===== src/rtl/simple_register_if.sv =====
// Data bus for simple_register: the value to capture and the registered copy.
// The master drives inputData; the register (slave) drives outputData.
interface simple_register_if #(
    parameter int WIDTH = 8
);
    logic [WIDTH-1:0] inputData;
    logic [WIDTH-1:0] outputData;

    modport master (
        output inputData,
        input  outputData
    );

    modport slave (
        input  inputData,
        output outputData
    );
endinterface


===== src/rtl/simple_register.sv =====
// WIDTH-bit register that loads its input on every rising clock edge.
// A synchronous reset loads RESET_VALUE and overrides the capture.
module simple_register #(
    parameter int               WIDTH       = 8,
    parameter logic [WIDTH-1:0] RESET_VALUE = {WIDTH{1'b0}}
) (
    input  logic           clock,
    input  logic           reset,
    simple_register_if.slave bus
);
    logic [WIDTH-1:0] stored;

    // No enable: the flop bank loads every cycle, and reset wins when both apply.
    always_ff @(posedge clock) begin
        if (reset) begin
            stored <= RESET_VALUE;
        end else begin
            stored <= bus.inputData;
        end
    end

    // The output comes straight from the flops, so it can only move on an edge.
    assign bus.outputData = stored;
endmodule


===== src/flat_wrapper.sv =====
// flat-port wrapper written by rule: the top's interface ports become plain ports
module simple_register_flat 
#(
    parameter int               WIDTH       = 8,
    parameter logic [WIDTH-1:0] RESET_VALUE = {WIDTH{1'b0}}
)
  (clock, reset, bus_inputData, bus_outputData);
  simple_register_if #(.WIDTH(WIDTH)) bus_i ();
  input  logic clock;
  input  logic reset;
  input wire logic [$bits(bus_i.inputData)-1:0] bus_inputData;
  output wire logic [$bits(bus_i.outputData)-1:0] bus_outputData;
  assign bus_i.inputData = bus_inputData;
  assign bus_outputData = bus_i.outputData;
  simple_register #(.WIDTH(WIDTH), .RESET_VALUE(RESET_VALUE)) u_core (.clock(clock), .reset(reset), .bus(bus_i));
endmodule

===== config.mk =====
export PLATFORM = ihp-sg13g2
export DESIGN_NAME = simple_register_flat
export DESIGN_NICKNAME = d
export VERILOG_FILES = /design/src/rtl/simple_register_if.sv /design/src/rtl/simple_register.sv /design/src/flat_wrapper.sv
export SDC_FILE = /design/constraint.sdc
export NUM_CORES = 1
export LEC_CHECK = 0
export ABC_AREA = 0
export BUFFER_PORTS_ARGS = -buffer_cell sg13g2_buf_2
export CAP_MARGIN = 10
export CORE_AREA = 24 24 87 90
export DETAILED_ROUTE_END_ITERATION = 10
export DIE_AREA = 0 0 111 114
export SLEW_MARGIN = 20
export SYNTH_ARGS = -nofsm -noshare
export SYNTH_HDL_FRONTEND = slang
export SYNTH_SLANG_ARGS = --single-unit

===== constraint.sdc =====
create_clock -name clock -period 0.8 [get_ports clock]
set_input_delay 0.04 -clock clock [delete_from_list [all_inputs] [get_ports clock]]
set_output_delay 0.04 -clock clock [all_outputs]
set_load 0.1 [all_outputs]

* Word level (Yosys, flattened, before mapping)
Index checks and enable logic that the tools add are counted.
Storage, ports and cells: flip-flop bits (word level) 8, bits of input ports 10, output and inout bits 8

* Longest topological paths before layout
depth after elaboration 0, depth in mapped cells 1

* Worst setup path before layout
Ideal clock, no wire load.
path type reg2out, start point register u_core.stored[0], in the netlist u_core.bus.outputData[0], end point output port bus_outputData[0], data arrival time 425 ps, slack 335 ps, cell stages (with the launch flop) 1, path through dfrbpq_1
RTL lines:
- from (decl) | line simple_register.sv:11 | logic [WIDTH-1:0] stored;
- from (signal assigned) | line simple_register.sv:18 | stored <= bus.inputData;
- to (decl) | line flat_wrapper.sv:12 | output wire logic [$bits(bus_i.outputData)-1:0] bus_outputData;
No word-level cell between the ends.

* Worst setup path after layout
start point register u_core.stored[0], in the netlist u_core.bus.outputData[0], end point output port bus_outputData[0]
No word-level cell between the ends.

==> flow_summary.yaml <==
logic_synthesis:
  syn_area_sq_um: 472
  yosysWarningCount: 1
  yosysTopAreaCell: "dfrbpq_1"
  synth.top_cell.area_share_pct: 83.1
  synth.distinct_cells: 3
  synth-seq-area-share_pct: 83.1
  avgSynthCellArea_sq_um: 27.7
  synth_seq_cells: 8
  synth_cells: 17
  synthTopCellsByArea: "dfrbpq_1 (83%), nor2b_1 (15%), tiehi (1.5%)"
drt:
  final_antenna_net_count: 0
  dr_wl_metal3_microns: 532
  first_pass_iters: 4
  viasPerCell: 4.11
  metal4_length_microns: 0
  wire_per_inst_microns: 26.1
  metal2_length_microns: 614
  drc_errors: 0
  wl_microns: 1150
  drtIter0Drc: 7
  dr_total_vias: 181
timing:
  max_freq_mhz: 1710
  finalCriticalPeriod_ps: 585
  timing.hold.ws_ps: 36.0
  rsz0062_at_grt: "false"
  finalCritPeriodShare_pct: 73.2
  max-slew-margin-rel_pct: 91.2
  tightestPinTransition_ps: 221
  fin_setup_tns_ps: 0
  hold_viol_final: 0
  finalSetupViolCount: 0
  fanout_violations: 0
  drv_slew: 0
floorplan:
  chipWidth_microns: 111
  pin_count: 18
  start_util_pct: 12.4
  taps: 0
  die_area_sq_mm: 0.0127
  fp-row-count: 16
  die_h_microns: 114
  core_area_sq_mm: 0.00380
clocking:
  cts_setup_buffers: 0
  cts_buffer_depth: 2
  cts_tree: "built"
  cts_root_buf: "buf_2"
  cts_buffers: 3
  clkTransAtPathRegs_ps: 40
  ctsResizeCount: 0
  cts_max_level: 1
  clock-sinks: 8
  hold_buffers: 0
global_route:
  overflow: 0
  grt_max_degree: 9
  antenna_found_initial: 0
  grtUsageTotal_pct: 1.43
  grt_pass1_vias: 204
  grt_first_pass_wirelength_microns: 1610
layout:
  drive_gt1_share_pct: 45.5
  most-common-layout-cells: "buf_2 (20), nor2b_1 (8), dfrbpq_1 (8), tiehi (8)"
  final_common_cell: "buf_2"
  syn_to_final_growth_pct: 49.2
  num_antenna_cells: 0
  largest_reg_flops: 8
  nNetsFinal: 56
  nFillCells: 287
  post-route-util_pct: 18.5
critical_path:
  cp.required_ps: 760
  slowest_delay_ps: 210
  crit_path_start_kind: "flip-flop"
  path_cells: "buf_2"
  cp_max_fo: 1
  worst_setup_path_end_kind: "primary output"
  arrival_ps: 550
  slowest_stage: "buf_2"
  path_buf_inv: 1
  crit_type: "flip-flop to primary output"
  cp_top_family: "buffers and inverters"
placed_design:
  port_buffers: 17
  place_congestion: 0.496
  post-dp-hpwl_microns: 999
min_path:
  hold_class: "primary input to flip-flop"
status:
  outcome: "completed"
pwr:
  ir_worst_vdd_mv: 1.19
  p_leak_nw: 194
  p_per_area_mw_per_mm2: 1180
job:
  drv_cap: 0
## logic make-up (layout without fill, tap and decap cells)
group	Yosys count	in the layout	share of synthesized area (%)
buffers and inverters	0	20	0
flip-flops	8	8	83.1
other	1	8	1.54
AND/OR/NAND/NOR	8	8	15.4
## path summary, 6_finish.rpt
path	start	endpoint	slack (ps)	cells past startpoint
worst max-delay path	u_core.bus.outputData[0]	bus_outputData[0]	210	1
worst min-delay path	bus_inputData[4]	u_core.bus.outputData[4]	40	2
## synth_stat cells
| cell type | number |
|---|---|
| nor2b_1 | 8 |
| dfrbpq_1 | 8 |
| tiehi | 1 |
## through the flow
| step | area, sq um | setup slack, ps | total power [mW] | std cells |
|---|---|---|---|---|
| after floorplan | 523 | 335 | 0.651 | 24 |
| after global placement | 677 | 388 | 0.685 | 41 |
| after detailed placement | 677 | 378 | 0.686 | 41 |
| after CTS | 704 | 203 | 0.838 | 44 |
| after global routing | 704 | 169 | 0.862 | 44 |
| final | 704 | 215 | 0.831 | 44 |
## layout make-up
type                            count  area (sq um)  area share, %
Clock buffer                        3          27.2           3.87
Timing Repair Buffer               17           154           21.9
Tie cell                            8          58.1           8.25
Sequential cell                     8           392           55.7
Multi-Input combinational cell      8          72.6           10.3
## layer usage
layer	share of wire [%]	GRT usage, %	vias to the layer above
Metal5	0	0	-
Metal4	0	0	0
Metal3	46	2.30	0
Metal2	54	3.59	77
Metal1	-	-	104
## report_power, final
group / internal, mW / total (mW) / switching (mW)
clock network: 0.0739 / 0.153 / 0.0787
logic: 0.0300 / 0.116 / 0.0864
registers: 0.558 / 0.561 / 0.00289
No activity file was read; power rests on OpenSTA's default activity.
